--- src/rtl/uart_tx_pkg.sv ---
// Shared UART definitions: FSM state encodings, default baud divisor and the
// parity helper. Used by the transmitter and the matching receiver.
// Optional feature macro: UART_TX_PARITY_EN (adds the PARITY state).
package uart_tx_pkg;

    // 125 MHz system clock / 115200 baud
    localparam logic [15:0] BAUD_CNT_DEFAULT = 16'd1085;

    // Encodings are fixed so the receiver and any debug tooling agree on them
    typedef enum logic [2:0] {
        ST_IDLE   = 3'd0,
        ST_START  = 3'd1,
        ST_DATA   = 3'd2,
`ifdef UART_TX_PARITY_EN
        ST_PARITY = 3'd3,
`endif
        ST_STOP   = 3'd4
    } uart_state_e;

    // Even parity: the extra bit makes the total count of ones even
    function automatic logic even_parity(input logic [7:0] b);
        return ^b;
    endfunction

endpackage

--- src/rtl/uart_tx_if.sv ---
// Byte-write handshake and serial/status outputs of the UART transmitter.
interface uart_tx_if;
    logic       ip_flag;
    logic [7:0] ip_data;
    logic       tx;
    logic       busy;
    logic       full;

    modport master (output ip_flag, output ip_data, input tx, input busy, input full);
    modport slave  (input ip_flag, input ip_data, output tx, output busy, output full);
endinterface

--- src/rtl/uart_tx_fifo.sv ---
// Transmit byte FIFO, 2**DEPTH_LOG2 entries. A push while full is dropped
// even if a pop happens on the same edge; a pop while empty is ignored.
module uart_tx_fifo #(
    parameter int DEPTH_LOG2 = 2
) (
    input  logic              clk,
    input  logic              rst_n,
    input  logic              push,
    input  logic [7:0]        wdata,
    input  logic              pop,
    output logic [7:0]        rdata,
    output logic              full,
    output logic              empty,
    output logic [DEPTH_LOG2:0] count
);
    localparam int DEPTH = 1 << DEPTH_LOG2;
    localparam int AW    = DEPTH_LOG2;
    localparam int CW    = DEPTH_LOG2 + 1;

    logic [7:0]    mem_q [DEPTH];
    logic [7:0]    mem_d [DEPTH];
    logic [AW-1:0] wr_ptr_q, wr_ptr_d;
    logic [AW-1:0] rd_ptr_q, rd_ptr_d;
    logic [CW-1:0] count_q, count_d;
    logic          push_ok, pop_ok;

    assign full    = (count_q == CW'(DEPTH));
    assign empty   = (count_q == '0);
    assign count   = count_q;
    assign rdata   = mem_q[rd_ptr_q];
    assign push_ok = push && !full;
    assign pop_ok  = pop && !empty;

    // Pointer and occupancy update; pointers wrap naturally at the power-of-two depth
    always_comb begin
        mem_d    = mem_q;
        wr_ptr_d = wr_ptr_q;
        rd_ptr_d = rd_ptr_q;
        count_d  = count_q;
        if (push_ok) begin
            mem_d[wr_ptr_q] = wdata;
            wr_ptr_d        = wr_ptr_q + AW'(1);
        end
        if (pop_ok) begin
            rd_ptr_d = rd_ptr_q + AW'(1);
        end
        case ({push_ok, pop_ok})
            2'b10:   count_d = count_q + CW'(1);
            2'b01:   count_d = count_q - CW'(1);
            default: count_d = count_q;
        endcase
    end

    // Control state registers, cleared by reset
    always_ff @(posedge clk or negedge rst_n) begin
        if (!rst_n) begin
            wr_ptr_q <= '0;
            rd_ptr_q <= '0;
            count_q  <= '0;
        end else begin
            wr_ptr_q <= wr_ptr_d;
            rd_ptr_q <= rd_ptr_d;
            count_q  <= count_d;
        end
    end

    // Storage array, no reset needed since occupancy guards every read
    always_ff @(posedge clk) begin
        mem_q <= mem_d;
    end

endmodule

--- src/rtl/uart_tx.sv ---
// UART transmitter: 8 data bits LSB first, one start and one stop bit, fed
// from a small byte FIFO. tx is registered one cycle behind the FSM state,
// so each bit still lasts exactly baud_cnt_max clocks.
// Optional feature macro: UART_TX_PARITY_EN (even parity bit before stop).
module uart_tx
    import uart_tx_pkg::*;
#(
    parameter logic [15:0] baud_cnt_max    = BAUD_CNT_DEFAULT,
    parameter int          fifo_depth_log2 = 2
) (
    input  logic     clk,
    input  logic     rst_n,
    uart_tx_if.slave bus
);
    uart_state_e              state_q, state_d;
    logic [15:0]              baud_cnt_q, baud_cnt_d;
    logic [2:0]               bit_idx_q, bit_idx_d;
    logic [7:0]               shift_q, shift_d;
    logic                     tx_q, tx_d;
    logic                     busy_q, busy_d;
    logic                     bit_done;
    logic                     fifo_pop, fifo_empty, fifo_full;
    logic [7:0]               fifo_rdata;
    logic [fifo_depth_log2:0] fifo_count;
`ifdef UART_TX_PARITY_EN
    logic                     parity_q, parity_d;
`endif

    uart_tx_fifo #(
        .DEPTH_LOG2(fifo_depth_log2)
    ) u_fifo (
        .clk   (clk),
        .rst_n (rst_n),
        .push  (bus.ip_flag),
        .wdata (bus.ip_data),
        .pop   (fifo_pop),
        .rdata (fifo_rdata),
        .full  (fifo_full),
        .empty (fifo_empty),
        .count (fifo_count)
    );

    assign bit_done = (baud_cnt_q == baud_cnt_max - 16'd1);

    // Next-state, bit timing, FIFO pop and line level for the following cycle
    always_comb begin
        state_d    = state_q;
        baud_cnt_d = baud_cnt_q;
        bit_idx_d  = bit_idx_q;
        shift_d    = shift_q;
        fifo_pop   = 1'b0;
        tx_d       = 1'b1;
`ifdef UART_TX_PARITY_EN
        parity_d   = parity_q;
`endif
        if (state_q != ST_IDLE) begin
            baud_cnt_d = bit_done ? 16'd0 : baud_cnt_q + 16'd1;
        end
        case (state_q)
            ST_IDLE: begin
                tx_d = 1'b1;
                if (!fifo_empty) begin
                    fifo_pop   = 1'b1;
                    shift_d    = fifo_rdata;
`ifdef UART_TX_PARITY_EN
                    parity_d   = even_parity(fifo_rdata);
`endif
                    baud_cnt_d = 16'd0;
                    state_d    = ST_START;
                end
            end
            ST_START: begin
                tx_d = 1'b0;
                if (bit_done) begin
                    bit_idx_d = 3'd0;
                    state_d   = ST_DATA;
                end
            end
            ST_DATA: begin
                tx_d = shift_q[0];
                if (bit_done) begin
                    shift_d = {1'b0, shift_q[7:1]};
                    if (bit_idx_q == 3'd7) begin
`ifdef UART_TX_PARITY_EN
                        state_d = ST_PARITY;
`else
                        state_d = ST_STOP;
`endif
                    end else begin
                        bit_idx_d = bit_idx_q + 3'd1;
                    end
                end
            end
`ifdef UART_TX_PARITY_EN
            ST_PARITY: begin
                tx_d = parity_q;
                if (bit_done) begin
                    state_d = ST_STOP;
                end
            end
`endif
            ST_STOP: begin
                tx_d = 1'b1;
                if (bit_done) begin
                    if (!fifo_empty) begin
                        // Chain straight into the next frame with no idle gap
                        fifo_pop = 1'b1;
                        shift_d  = fifo_rdata;
`ifdef UART_TX_PARITY_EN
                        parity_d = even_parity(fifo_rdata);
`endif
                        state_d  = ST_START;
                    end else begin
                        state_d  = ST_IDLE;
                    end
                end
            end
            default: begin
                state_d = ST_IDLE;
            end
        endcase
        busy_d = (state_q != ST_IDLE) || (fifo_count != '0);
    end

    // FSM, counters and registered outputs; reset parks the line idle
    always_ff @(posedge clk or negedge rst_n) begin
        if (!rst_n) begin
            state_q    <= ST_IDLE;
            baud_cnt_q <= 16'd0;
            bit_idx_q  <= 3'd0;
            tx_q       <= 1'b1;
            busy_q     <= 1'b0;
        end else begin
            state_q    <= state_d;
            baud_cnt_q <= baud_cnt_d;
            bit_idx_q  <= bit_idx_d;
            tx_q       <= tx_d;
            busy_q     <= busy_d;
        end
    end

    // Frame data registers, only meaningful once the FSM has loaded them
    always_ff @(posedge clk) begin
        shift_q  <= shift_d;
`ifdef UART_TX_PARITY_EN
        parity_q <= parity_d;
`endif
    end

    assign bus.tx   = tx_q;
    assign bus.busy = busy_q;
    assign bus.full = fifo_full;

endmodule

--- src/flat_wrapper.sv ---
// flat-port wrapper written by rule: the top's interface ports become plain ports
module uart_tx_flat import uart_tx_pkg::*;
#(
    parameter logic [15:0] baud_cnt_max    = BAUD_CNT_DEFAULT,
    parameter int          fifo_depth_log2 = 2
)
  (clk, rst_n, bus_ip_flag, bus_ip_data, bus_tx, bus_busy, bus_full);
  uart_tx_if bus_i ();
  input  logic clk;
  input  logic rst_n;
  input wire logic [$bits(bus_i.ip_flag)-1:0] bus_ip_flag;
  input wire logic [$bits(bus_i.ip_data)-1:0] bus_ip_data;
  output wire logic [$bits(bus_i.tx)-1:0] bus_tx;
  output wire logic [$bits(bus_i.busy)-1:0] bus_busy;
  output wire logic [$bits(bus_i.full)-1:0] bus_full;
  assign bus_i.ip_flag = bus_ip_flag;
  assign bus_i.ip_data = bus_ip_data;
  assign bus_tx = bus_i.tx;
  assign bus_busy = bus_i.busy;
  assign bus_full = bus_i.full;
  uart_tx #(.baud_cnt_max(baud_cnt_max), .fifo_depth_log2(fifo_depth_log2)) u_core (.clk(clk), .rst_n(rst_n), .bus(bus_i));
endmodule
--- config.mk ---
export PLATFORM = ihp-sg13g2
export DESIGN_NAME = uart_tx_flat
export DESIGN_NICKNAME = d
export VERILOG_FILES = /design/src/rtl/uart_tx_pkg.sv /design/src/rtl/uart_tx_if.sv /design/src/rtl/uart_tx_fifo.sv /design/src/rtl/uart_tx.sv /design/src/flat_wrapper.sv
export SDC_FILE = /design/constraint.sdc
export NUM_CORES = 1
export LEC_CHECK = 0
export BUFFER_PORTS_ARGS = -buffer_cell sg13g2_buf_2
export CORE_MARGIN = 35
export CORE_UTILIZATION = 24
export CTS_CLUSTER_SIZE = 5
export DETAILED_ROUTE_END_ITERATION = 6
export PLACE_DENSITY_LB_ADDON = 0.15
export SLEW_MARGIN = 20
export SYNTH_ARGS = -nofsm -noshare
export SYNTH_HDL_FRONTEND = slang
export SYNTH_SLANG_ARGS = --single-unit
--- constraint.sdc ---
create_clock -name clk -period 1.2 [get_ports clk]
set_input_delay 0.18 -clock clk [delete_from_list [all_inputs] [get_ports clk]]
set_output_delay 0.18 -clock clk [all_outputs]
set_load 0.02 [all_outputs]
; Word-level counts from Yosys, hierarchy flattened
; Index checks and enable logic that the tools add are counted.
[word_totals]
output_inout_bits = 3
regBits = 71
[classes]
n_eq_ne = 14
addsub = 6
magnitude_cmp = 3
bitwise = 2
n_mux = 30
n_reduce_logical = 16
[op_table]
columns = op, count
row1 = $mux 16, 4
row2 = $mux 8, 6
row3 = $bwmux 32, 1
row4 = $mux 3, 8
row5 = $pmux 8 s3, 1
row6 = $add 16x1->16 const B, 1
row7 = $bmux 8 s2, 1
row8 = $demux 8 s2, 1
row9 = $eq 16x11->1 const B, 1
row10 = $pmux 3 s2, 2
row11 = $pmux 3 s4, 1
row12 = $eq 3x3->1 const B, 3
row13 = $reduce_bool 3->1, 3
row14 = $ne 2x1->1 const B, 4
row15 = $add 3x1->3 const B, 2
row16 = $ge 3x3->1 const B, 2
row17 = $logic_not 3->1, 2
row18 = $not 2->3, 2
row19 = $reduce_and 5->1, 1
row20 = $add 2x1->2 const B, 2
row21 = $ne 2x2->1 const B, 2
row22 = $pmux 1 s2, 2
row23 = $reduce_and 4->1, 1
row24 = $reduce_bool 2->1, 2
row25 = 11 further kinds, 16

; Depth between registers and ports, before layout
; Gate-level depths: netlist of run 1.
[depth]
depth_word = 7
mapped_depth = 7
mapped_depth_nobuf = 7

; By module
; A second synthesis of run 1 with hierarchy kept.
[hier_totals]
cells_unflattened = 329
hier_area_um2 = 6520.8
[by_module_without_submodules]
columns = module, instances, cells_per_inst, seq_area_each_um2, area_per_inst_um2
row1 = uart_tx_fifo, 1, 124, 1910.6, 3291.3
row2 = uart_tx, 1, 205, 1567.6, 3229.5

; Worst setup path before layout of run 1
; Ideal clock, no wire load.
[synth_path]
path_kind = register to register
startpoint = reg u_core.baud_cnt_q[4]
endpoint = reg u_core.u_fifo.rd_ptr_q[0]
arrival_ps = 1048
required_ps = 1070
stages_incl_launch_ff = 6
path_buffers = 0
slack_ps = 22
synth_period_minus_slack_ps = 1178
cell_sequence = dfrbpq_1 -> nand3_1 -> or4_1 -> o21ai_1 -> and2_1 -> xor2_1
[synth_between]
elab_chain_len = 4
[synth_rtl]
columns = item, line
row1 = "start, declared", uart_tx.sv:16  ; logic [15:0] baud_cnt_q, baud_cnt_d;
row2 = "start signal, assigned", uart_tx.sv:135  ; baud_cnt_q <= baud_cnt_d;
row3 = $eq 16x11->1, uart_tx.sv:43  ; assign bit_done = (baud_cnt_q == baud_cnt_max - 16'd1);
row4 = $mux 1, uart_tx.sv:104  ; if (bit_done) begin
row5 = $pmux 1 s2, uart_tx.sv:59  ; case (state_q)
row6 = $logic_and 1x1->1, uart_tx_fifo.sv:32  ; assign pop_ok = pop && !empty;
row7 = "end signal, assigned", uart_tx_fifo.sv:62  ; rd_ptr_q <= rd_ptr_d;
row8 = "end, declared", uart_tx_fifo.sv:23  ; logic [AW-1:0] rd_ptr_q, rd_ptr_d;
; Every way passes these cells.
; A chain may end at the register's enable or synchronous reset.

; Worst setup path in the final report of run 1
[layout_path]
startpoint = reg u_core.baud_cnt_q[5]
endpoint = reg u_core.baud_cnt_q[3]
[layout_between]
elab_chain_len = 5
[layout_rtl]
columns = item, line
row1 = $eq 16x11->1 *, uart_tx.sv:43
row2 = $mux 16 *, uart_tx.sv:57  ; baud_cnt_d = bit_done ? 16'd0 : baud_cnt_q + 16'd1;
row3 = $mux 16 *, uart_tx.sv:56  ; if (state_q != ST_IDLE) begin
row4 = $mux 16, uart_tx.sv:62  ; if (!fifo_empty) begin
row5 = $mux 16 *, uart_tx.sv:59
row6 = via u_core.baud_cnt_d[3], uart_tx.sv:16
; Mark *: on every way through the listed nets, which the timed path passes. The rest lies on a longest branch.

==> run_results.csv, run 1 <==
group,metric,value,unit
power_and_ir_drop,power.density,1010,nW/µm²
worst_setup_path,critPathMaxStageDelay,0.22,ns
worst_setup_path,critPathBufInv,2,
layout,drive_gt1_share,13.8,%
worst_setup_path,crit_cells,7,
power_and_ir_drop,p_switching,1470,µW
yosys,syn_area,6380,µm²
die,io_pins,14,
worst_setup_path,crit_path_start_kind,"flip-flop",
grt,grt_remaining_overflow,0,
clocking,clockBufferDepth,2,
run_status,violations,"fanout limit",
layout,fill_cells,1701,
sta,fin_skew,0.00797,ns
clocking,cts-root-buf,"buf_8",
route,ant_nets,0,
worst_setup_path,arrival,1.35,ns
route,viasPerCell,5.90,
clocking,clk_latency,0.30,ns
layout,final_cell_mix,"dfrbpq_1, buf_1, mux2_1, tiehi, o21ai_1",
sta,finalHoldViolations,0,
power_and_ir_drop,clkPwrFrac,34.6,%
route,wl_metal3,5510,µm
power_and_ir_drop,swShare,17.8,%
worst_setup_path,worstReg2RegStart,"u_core.baud_cnt_q[5]",
clocking,clk_pin_slew_worst_paths,0.03,ns
yosys,synth_cells,312,
placement,place_area,7270,µm²
worst_setup_path,cpMaxStageDelayCell,"or4_1",
yosys,ys.flop_type,"dfrbpq_1",
die,n_tap_cell,0,
route,wl_metal2,6240,µm
sta,worstMarginPinSlew,0.298,ns
sta,fin_crit_sh,97.7,%
clocking,cts_buffers,17,
grt,grt_first_pass_wirelength,18600,µm
clocking,cts_tree,"done",
clocking,clkSinkCount,71,
worst_hold_path,worstHoldPathType,"input pin to flip-flop",
die,rows,42,
route,firstDrtPassIters,3,
worst_setup_path,critPathTopFamily,"simple AND/OR/NAND/NOR gates",
worst_setup_path,r2r_end,"u_core.baud_cnt_q[3]",
yosys,ys_seq_area_share,54.5,%
worst_setup_path,cp-endpoint,"u_core.baud_cnt_q[3]",
grt,grt_pass1_vias,2968,
power_and_ir_drop,power_frac_comb,13.6,%
route,wl_metal4,55,µm
placement,hpwl,8720,µm
yosys,syn_avg_cell_area,20.5,µm²
run,max_cap_viol_count,0,
yosys,ys_ff_latch,71,
sta,rsz0062_at_grt,"yes",
yosys,ys_types,31,
placement,gp_congestion,0.466,
placement,pre_cts_ws,-0.0643,ns
layout,final_common_cell,"dfrbpq_1",
layout,synthToLayoutAreaGrowth,27.6,%
power_and_ir_drop,ir_drop,0.0148,V
sta,max_freq,853,MHz
power_and_ir_drop,intPower,6780,µW
route,vias,2655,
layout,final_nets,454,
sta,maxSlewHeadroom,88.1,%
grt,groute.usage.overall,3.01,%
die,die_x,233,µm
worst_setup_path,cp.required,1.38,ns
route,wl_per_cell,26.2,µm
clocking,holdBufCountCts,0,
power_and_ir_drop,p_leak,1.15,µW
route,drc_errors,0,
worst_setup_path,critPathCaptureType,"flip-flop",
grt,antenna_found_initial,0,
sta,drv_slew,0,
worst_setup_path,crit_type,"flip-flop to flip-flop",
sta,period_needed,1.17,ns
worst_setup_path,r2r_setup_slack,0.03,ns
layout,stdcell_area,8140,µm²
yosys,synth.yosys.warnings,1,
clocking,htree_levels,4,
die,initial_core_util,24.7,%
sta,final-setup-viol-count,0,
sta,postLayoutSetupSlackWorst,0.0272,ns
route,drt_iter0_markers,99,
layout,antenna_cells,0,
die,die_y,233,µm
placement,io_buffers,13,
grt,grt_max_degree,17,
worst_setup_path,reg2reg_depth,7,
route,totalWireLength,11800,µm
power_and_ir_drop,power_frac_seq,51.8,%
worst_setup_path,worstPathCellList,"nand3_1 -> or4_1 -> buf_1 -> o21ai_1 -> buf_2 -> o21ai_1 -> a21o_1",
die,fp.dieArea,54300,µm²
die,core,25800,µm²
run_status,status,"complete, but fails checks",
worst_setup_path,path_max_fanout,4,
sta,fanout_violations,1,
worst_setup_path,startpoint,"u_core.baud_cnt_q[5]",
worst_setup_path,crit_path_frequent_cell,"o21ai_1",
through the flow:
step / instances / utilization (%) / TNS (ns) / hold slack (ns) / total power [µW]
floorplan: 351 / - / 0 / 0.272 / 5100
global placement: 417 / 28.1 / 0 / 0.295 / 5430
finish: 450 / 31.5 / 0 / 0.0996 / 8250
detailed placement: 417 / 28.1 / -0.203 / 0.298 / 5450
global route: 450 / 31.5 / -0.858 / 0.0663 / 8600
CTS: 444 / 31.3 / 0 / 0.0767 / 8360
synthesized netlist by cell type (all sizes together) (4+ instances only):
master	instances	area share [%]
mux2	42	12
nand4	4	0.68
nor2b	5	0.71
nor4	5	1.4
and2	14	2.0
nand2	17	1.9
nand3	14	2.0
a21oi	13	1.8
dfrbpq	71	55
buf	8	0.91
nor2	12	1.5
o21ai	36	5.1
inv	13	1.1
a21o	11	2.2
xnor2	4	0.91
nor3	7	1.1
mux4	8	4.8
nand2b	5	0.71
routing by layer:
| layer | GRT usage (%) | vias up | part of all wire, % |
|---|---|---|---|
| Metal1 | - | 1429 | - |
| Metal2 | 6.88 | 1215 | 53 |
| Metal3 | 5.31 | 11 | 47 |
| Metal4 | 0 | 0 | 0.47 |
| Metal5 | 0 | - | 0 |
power by group through the flow:
stage          clock (µW)  sequential [µW]  combinational [µW]
2_1_floorplan           0             4240                 856
3_3_place_gp            0             4310                1120
3_5_place_dp            0             4310                1130
4_1_cts              2930             4290                1140
5_1_grt              3020             4330                1240
6_report             2860             4280                1120
worst register-to-register path: cells and delay by family (launching register included):
kind,cells,stage delay [ns]
AOI/OAI and AO/OA,3,0.29
buffers and inverters,2,0.23
DFF,1,0.18
and+or+nand+nor,2,0.36
cells by family after synthesis:
logic type      Yosys count  share of synthesized area, %
compound gates           66                          10.3
simple gates             96                          14.7
mux                      50                          16.7
xor+xnor                  7                          1.59
buf+inv                  21                          2.02
flops                    71                          54.5
other cells               1                         0.114
final cells by class:
cell class                      instances  area (µm²)  share of cell area (%)
Sequential cell                        71        3480                    42.8
Multi-Input combinational cell        219        2770                    34.1
Clock buffer                           17         749                    9.21
Timing Repair Buffer                   81         724                    8.89
Tie cell                               40         290                    3.57
Inverter                               13        70.8                   0.869
Clock inverter                          9        49.0                   0.602
worst min path at each step:
stage	to	slack (ns)	startpoint	cells after the start
2_1_floorplan	u_core.baud_cnt_q[5]	0.27	u_core.baud_cnt_q[5]	1
4_1_cts	u_core.u_fifo.mem_q[29]	0.08	bus_ip_data[5]	2
5_1_grt	u_core.u_fifo.mem_q[2]	0.07	bus_ip_data[2]	2
6_report	u_core.u_fifo.mem_q[2]	0.1	bus_ip_data[2]	2
3_3_place_gp	u_core.shift_q[7]	0.30	u_core.shift_q[7]	2
3_5_place_dp	u_core.shift_q[7]	0.30	u_core.shift_q[7]	2
timing repair:
item                                    in CTS  in global routing
setup buffers                                1                  7
cloned                                       0                  0
pin swaps                                    2                  8
endpoints found under the setup margin       7                 29
gates resized for setup                      0                  9
registers in the layout, summed over array words and instances (netlist names):
register / flops
u_core.u_fifo.rd_ptr_q: 2
u_core.bus.tx: 1
u_core.u_fifo.wr_ptr_q: 2
u_core.u_fifo.mem_q: 32
u_core.bit_idx_q: 3
u_core.state_q: 3
u_core.baud_cnt_q: 16
u_core.u_fifo.count: 3
u_core.shift_q: 8
u_core.bus.busy: 1
No activity file was read; power rests on OpenSTA's default activity.
==> run 2: changes to the inputs <==
--- a/config.mk
+++ b/config.mk
@@ -5,11 +5,11 @@
 export SDC_FILE = /design/constraint.sdc
 export NUM_CORES = 1
 export LEC_CHECK = 0
-export BUFFER_PORTS_ARGS = -buffer_cell sg13g2_buf_2
 export CORE_MARGIN = 35
 export CORE_UTILIZATION = 24
 export CTS_CLUSTER_SIZE = 5
 export DETAILED_ROUTE_END_ITERATION = 6
+export DONT_BUFFER_PORTS = 1
 export PLACE_DENSITY_LB_ADDON = 0.15
 export SLEW_MARGIN = 20
 export SYNTH_ARGS = -nofsm -noshare
==> run 2 against run 1 <==
Compared with the run above: the flow finishes with violations (fanout limit, setup timing); cell area up 1.3%; global-route usage about the same; maximum frequency down 3.7%; sequential power hardly changed; first-iteration DRC count fell by 21%; power fell by 0.13%; non-clock buffer count is 3 lower; clock power about the same; routed wire length rose by 0.34%; hold slack worse by 0.079 ns; utilization grew 0.42 points; die area stayed put; critical endpoint is now u_core.baud_cnt_q[4]; highest routed layer is now Metal5.
==> run_results.csv, run 2 (synthesized netlist as in run 1, its figures left out) <==
group,metric,value,unit
run_status,status,"complete, but fails checks",
run_status,violations,"fanout limit, setup timing",
clocking,clk_latency,0.30,ns
die,rows,42,
worst_setup_path,critPathTopFamily,"simple AND/OR/NAND/NOR gates",
grt,groute.usage.overall,3.02,%
worst_setup_path,worstReg2RegStart,"u_core.baud_cnt_q[3]",
route,firstDrtPassIters,5,
layout,final_nets,451,
sta,postLayoutSetupSlackWorst,-0.0177,ns
layout,synthToLayoutAreaGrowth,29.3,%
die,die_x,233,µm
worst_setup_path,cpMaxStageDelayCell,"or4_1",
worst_setup_path,critPathBufInv,2,
worst_setup_path,arrival,1.41,ns
sta,holdWs,0.0211,ns
sta,drv_slew,0,
layout,antenna_cells,0,
worst_setup_path,reg2reg_depth,7,
worst_setup_path,critPathCaptureType,"flip-flop",
clocking,clockBufferDepth,2,
sta,fin_crit_sh,101,%
worst_hold_path,hold_depth,1,
die,n_tap_cell,0,
route,ant_nets,0,
power_and_ir_drop,ir_drop,0.00941,V
clocking,cts_buffers,17,
grt,grt_remaining_overflow,0,
power_and_ir_drop,power.density,999,nW/µm²
layout,reg_top3,"u_core.u_fifo.mem_q: 32 flops, u_core.baud_cnt_q: 16 flops, u_core.shift_q: 8 flops",
clocking,clk_pin_slew_worst_paths,0.03,ns
sta,fanout_violations,2,
route,wl_per_cell,26.5,µm
grt,grt_pass1_vias,2875,
grt,antenna_found_initial,0,
grt,grt_first_pass_wirelength,18700,µm
layout,drive_gt1_share,12.3,%
layout,fill_cells,1680,
worst_setup_path,crit_path_start_kind,"flip-flop",
worst_setup_path,cp.required,1.39,ns
grt,grt_max_degree,23,
worst_setup_path,crit_path_frequent_cell,"o21ai_1",
worst_setup_path,critPathMaxStageDelay,0.27,ns
clocking,cts-root-buf,"buf_8",
clocking,cts_tree,"done",
sta,finalHoldViolations,0,
route,totalWireLength,11800,µm
placement,gp_congestion,0.466,
route,wl_metal4,59,µm
worst_setup_path,worstPathCellList,"nand3_1 -> or4_1 -> buf_1 -> o21ai_1 -> buf_2 -> o21ai_1 -> a21o_1",
route,wl_metal3,5470,µm
route,vias,2643,
sta,rsz0062_at_grt,"yes",
worst_hold_path,min-delay-start,"bus_ip_data[0]",
die,initial_core_util,24.7,%
clocking,htree_levels,4,
run,max_cap_viol_count,0,
sta,worstMarginPinSlew,0.507,ns
sta,period_needed,1.22,ns
worst_setup_path,startpoint,"u_core.baud_cnt_q[3]",
worst_setup_path,path_max_fanout,4,
die,io_pins,14,
route,wl_metal2,6320,µm
route,maxUsedRoutingLayer,"Metal5",
sta,fin_tns_setup,-0.0335,ns
sta,final-setup-viol-count,4,
sta,maxSlewHeadroom,79.8,%
die,core,25800,µm²
power_and_ir_drop,finalPower,8240,µW
layout,largest_register_ffs,32,
die,fp.dieArea,54300,µm²
sta,max_freq,821,MHz
layout,final_common_cell,"dfrbpq_1",
worst_setup_path,crit_type,"flip-flop to flip-flop",
worst_setup_path,crit_cells,7,
sta,fin_skew,0.00852,ns
die,die_y,233,µm
route,drt_iter0_markers,78,
clocking,clkSinkCount,71,
placement,pre_cts_ws,-0.0520,ns
placement,hpwl,8550,µm
placement,io_buffers,0,
route,viasPerCell,5.91,
layout,final_cell_mix,"dfrbpq_1, buf_1, mux2_1, tiehi, o21ai_1",
power_and_ir_drop,p_leak,1.15,µW
layout,regMostFlops,"u_core.u_fifo.mem_q",
route,drc_errors,0,
worst_hold_path,worstHoldPathType,"input pin to flip-flop",
==> run 2: cell count changes in the layout (fill, tap and decap cells not counted), sizes merged <==
cell         change
buf             -16
dlygate4sd3     +13
==> run 2: what timing repair did <==
item	4_1_cts	5_1_grt
hold buffers	10	3
pin swaps	1	10
resized for setup	1	14
setup buffers	1	4
hold endpoints to repair	38	18
setup endpoints to repair	6	34
==> run 2: per-stage QoR <==
stage | std cells | area [µm²] | util (%)
after floorplan | 351 | 6660 | -
after global placement | 403 | 7150 | 27.7
after detailed placement | 403 | 7150 | 27.7
after CTS | 440 | 8130 | 31.5
after global routing | 447 | 8250 | 31.9
final | 447 | 8250 | 31.9
==> run 2: cell type report <==
| cell class | count | area (µm²) | share of cell area, % |
|---|---|---|---|
| multi-input cells | 219 | 2800 | 34.0 |
| tie cells | 40 | 290 | 3.52 |
| inverters | 13 | 70.8 | 0.858 |
| flip-flops and latches | 71 | 3480 | 42.2 |
| repair buffers | 78 | 804 | 9.74 |
| clock buffers | 17 | 749 | 9.08 |
| clock inverters | 9 | 49.0 | 0.594 |
==> run 2: worst reg2reg max path, stage delays in order (launching register included) <==
cell      delay (ns)
dfrbpq_1        0.19
nand3_1         0.14
or4_1           0.27
buf_1           0.11
o21ai_1         0.09
buf_2           0.12
o21ai_1         0.07
a21o_1          0.12
==> run 2: worst paths after layout <==
check	slack (ns)	to
worst max register to register	-0.02	u_core.baud_cnt_q[4]
min in group asynchronous	0.40	u_core.baud_cnt_q[2]
worst min-delay path	0.02	u_core.u_fifo.mem_q[16]
max in group asynchronous	0.36	u_core.bit_idx_q[1]
worst max-delay path	-0.02	u_core.baud_cnt_q[4]
worst min register to register	0.31	u_core.shift_q[7]
==> run 2: where the power goes <==
group	internal, µW	total (µW)	switching [µW]
Combinational	728	1100	375
Sequential	4040	4290	242
Clock	2020	2850	836
==> run 2: routing by layer <==
metal	track usage (%)	vias up
Metal1	-	1427
Metal5	0	-
Metal2	7.05	1199
Metal4	0	2
Metal3	5.20	15
==> run 3: changes to the inputs <==
--- a/config.mk
+++ b/config.mk
@@ -6,7 +6,7 @@
 export NUM_CORES = 1
 export LEC_CHECK = 0
 export CORE_MARGIN = 35
-export CORE_UTILIZATION = 24
+export CORE_UTILIZATION = 38
 export CTS_CLUSTER_SIZE = 5
 export DETAILED_ROUTE_END_ITERATION = 6
 export DONT_BUFFER_PORTS = 1
==> run 3 against run 2 <==
Compared with the run above: the run ends with fanout limit unresolved; setup slack gained 0.023 ns; sequential power is essentially flat; hold slack gained 0.094 ns; via count grew 0.42%; maximum frequency grew 1.9%; sequential share of layout area grew 1.9 points; highest routed layer is now Metal4.
==> run_results.csv, run 3 (synthesized netlist as in run 1, its figures left out) <==
group,metric,value,unit
die,n_tap_cell,0,
grt,grt_pass1_vias,2788,
worst_setup_path,r2r_setup_slack,0.005,ns
grt,groute.usage.overall,3.82,%
route,drt_iter0_markers,139,
run_status,violations,"fanout limit",
worst_setup_path,cp.required,1.39,ns
die,initial_core_util,39.6,%
sta,postLayoutSetupSlackWorst,0.00532,ns
sta,fin_tns_setup,0,ns
layout,reg_top3,"u_core.u_fifo.mem_q: 32 flops, u_core.baud_cnt_q: 16 flops, u_core.shift_q: 8 flops",
power_and_ir_drop,p_leak,0.562,µW
run_status,status,"complete, but fails checks",
worst_setup_path,cpMaxStageDelayCell,"or4_1",
worst_setup_path,r2r_end,"u_core.u_fifo.count[2]",
grt,grt_first_pass_wirelength,17500,µm
layout,synthToLayoutAreaGrowth,23.5,%
route,drc_errors,0,
layout,final_common_cell,"dfrbpq_1",
worst_hold_path,min_to,"u_core.u_fifo.count[2]",
sta,rsz0062_at_grt,"yes",
power_and_ir_drop,swShare,18.3,%
grt,grt_use_metal3,6.49,%
worst_setup_path,critPathTopFamily,"simple AND/OR/NAND/NOR gates",
grt,metal4_usage,0,%
sta,final-setup-viol-count,0,
worst_hold_path,worstHoldPathType,"input pin to flip-flop",
power_and_ir_drop,ir_drop,0.0105,V
worst_hold_path,min-delay-start,"bus_ip_flag",
worst_setup_path,crit_type,"flip-flop to flip-flop",
clocking,htree_levels,4,
power_and_ir_drop,clkPwrFrac,23.9,%
route,wl_per_cell,24.5,µm
worst_setup_path,critPathMaxStageDelay,0.28,ns
die,fp.dieArea,39800,µm²
power_and_ir_drop,power.density,903,nW/µm²
die,core,16100,µm²
power_and_ir_drop,power_frac_comb,16.0,%
die,io_pins,14,
grt,top_usage_layer,"Metal2",
sta,finalHoldViolations,0,
worst_setup_path,worstReg2RegStart,"u_core.baud_cnt_q[3]",
grt,antenna_found_initial,0,
route,viasPerCell,5.95,
worst_setup_path,critPathCaptureType,"flip-flop",
clocking,clk_latency,0.33,ns
sta,worstMarginPinSlew,0.281,ns
placement,gp_congestion,0.468,
layout,final_cell_mix,"dfrbpq_1, buf_1, mux2_1, tiehi, o21ai_1",
clocking,cts_tree,"done",
route,totalWireLength,10900,µm
clocking,clockBufferDepth,2,
route,ant_nets,0,
worst_hold_path,hold_depth,3,
grt,grt_remaining_overflow,0,
worst_setup_path,arrival,1.38,ns
sta,fin_crit_sh,99.6,%
power_and_ir_drop,power_frac_seq,60.2,%
worst_setup_path,critPathBufInv,1,
power_and_ir_drop,intPower,5810,µW
clocking,cts-root-buf,"buf_4",
placement,pre_cts_ws,-0.00769,ns
die,die_y,200,µm
worst_setup_path,reg2reg_depth,6,
grt,grt_max_degree,32,
die,rows,33,
layout,drive_gt1_share,12.3,%
layout,fill_cells,913,
layout,final_nets,450,
layout,antenna_cells,0,
clocking,cts_buffers,17,
worst_setup_path,crit_path_start_kind,"flip-flop",
worst_setup_path,worstPathCellList,"nand3_1 -> or4_1 -> o21ai_1 -> buf_2 -> a21oi_2 -> a221oi_1",
clocking,clkSinkCount,71,
placement,hpwl,7760,µm
sta,drv_slew,0,
route,firstDrtPassIters,4,
sta,period_needed,1.19,ns
route,vias,2654,
sta,fanout_violations,1,
grt,metal2_usage,9.04,%
layout,largest_register_ffs,32,
worst_setup_path,path_max_fanout,4,
layout,regMostFlops,"u_core.u_fifo.mem_q",
layout,post-route-util,48.9,%
sta,fin_skew,0.00519,ns
clocking,clk_pin_slew_worst_paths,0.03,ns
sta,maxSlewHeadroom,88.8,%
sta,max_freq,837,MHz
placement,io_buffers,0,
die,die_x,200,µm
power_and_ir_drop,p_switching,1300,µW
run,max_cap_viol_count,0,
-- run 3: changes by cell type in the layout (fill, tap and decap cells not counted), sizes merged --
cell	before	now
dlygate4sd3	13	10
buf	82	84
-- run 3: through the flow --
| stage | instances | hold slack (ns) | total power [µW] | area, µm² |
|---|---|---|---|---|
| after floorplan | 351 | 0.272 | 5100 | 6660 |
| after global placement | 397 | 0.301 | 5360 | 7100 |
| after detailed placement | 397 | 0.300 | 5370 | 7100 |
| after CTS | 434 | 0.0801 | 7150 | 7720 |
| after global routing | 446 | 0.0948 | 7420 | 7880 |
| final | 446 | 0.115 | 7110 | 7880 |
-- run 3: layout make-up --
type / instances / area [µm²] / share of cell area (%)
inverters: 13 / 70.8 / 0.898
multi-input cells: 219 / 2800 / 35.5
repair buffers: 77 / 797 / 10.1
clock inverters: 9 / 49.0 / 0.622
tie cells: 40 / 290 / 3.68
flip-flops and latches: 71 / 3480 / 44.2
clock buffers: 17 / 392 / 4.97
-- run 3: how the worst max path moves through the flow --
stage	from	to	slack [ns]	cells after the start
after global placement	u_core.baud_cnt_q[10]	u_core.baud_cnt_q[4]	0.02	6
after global routing	u_core.baud_cnt_q[3]	u_core.u_fifo.count[2]	-0.06	6
final	u_core.baud_cnt_q[3]	u_core.u_fifo.count[2]	0.005	6
after floorplan	u_core.baud_cnt_q[4]	u_core.u_fifo.rd_ptr_q[0]	0.02	5
after CTS	u_core.baud_cnt_q[1]	u_core.baud_cnt_q[10]	0.003	7
after detailed placement	u_core.baud_cnt_q[14]	u_core.baud_cnt_q[4]	-0.008	6
-- run 3: power by group through the flow --
stage / clock [µW] / combinational (µW) / sequential (µW)
6_report: 1700 / 1140 / 4280
5_1_grt: 1830 / 1250 / 4330
4_1_cts: 1740 / 1120 / 4280
3_5_place_dp: 0 / 1060 / 4320
3_3_place_gp: 0 / 1050 / 4310
2_1_floorplan: 0 / 856 / 4240
-- run 3: worst reg2reg max path, delay by kind of cell, from the launching register on --
kind	cells	stage delay (ns)
flops	1	0.18
compound gates	3	0.34
simple gates	2	0.40
buf+inv	1	0.13
-- run 3: what timing repair did --
action                     CTS  global route
setup buffers                1             7
gates resized for setup      3            16
setup endpoints to repair    6            40
hold buffers                10             0
pin swaps                    2            17
hold endpoints to repair    64             0
-- run 3: routing by layer --
| layer | wire length, µm | share of wire (%) | vias up |
|---|---|---|---|
| Metal5 | 0 | 0 | - |
| Metal4 | 104 | 0.95 | 0 |
| Metal2 | 5750 | 53 | 1208 |
| Metal3 | 5060 | 46 | 23 |
| Metal1 | - | - | 1423 |
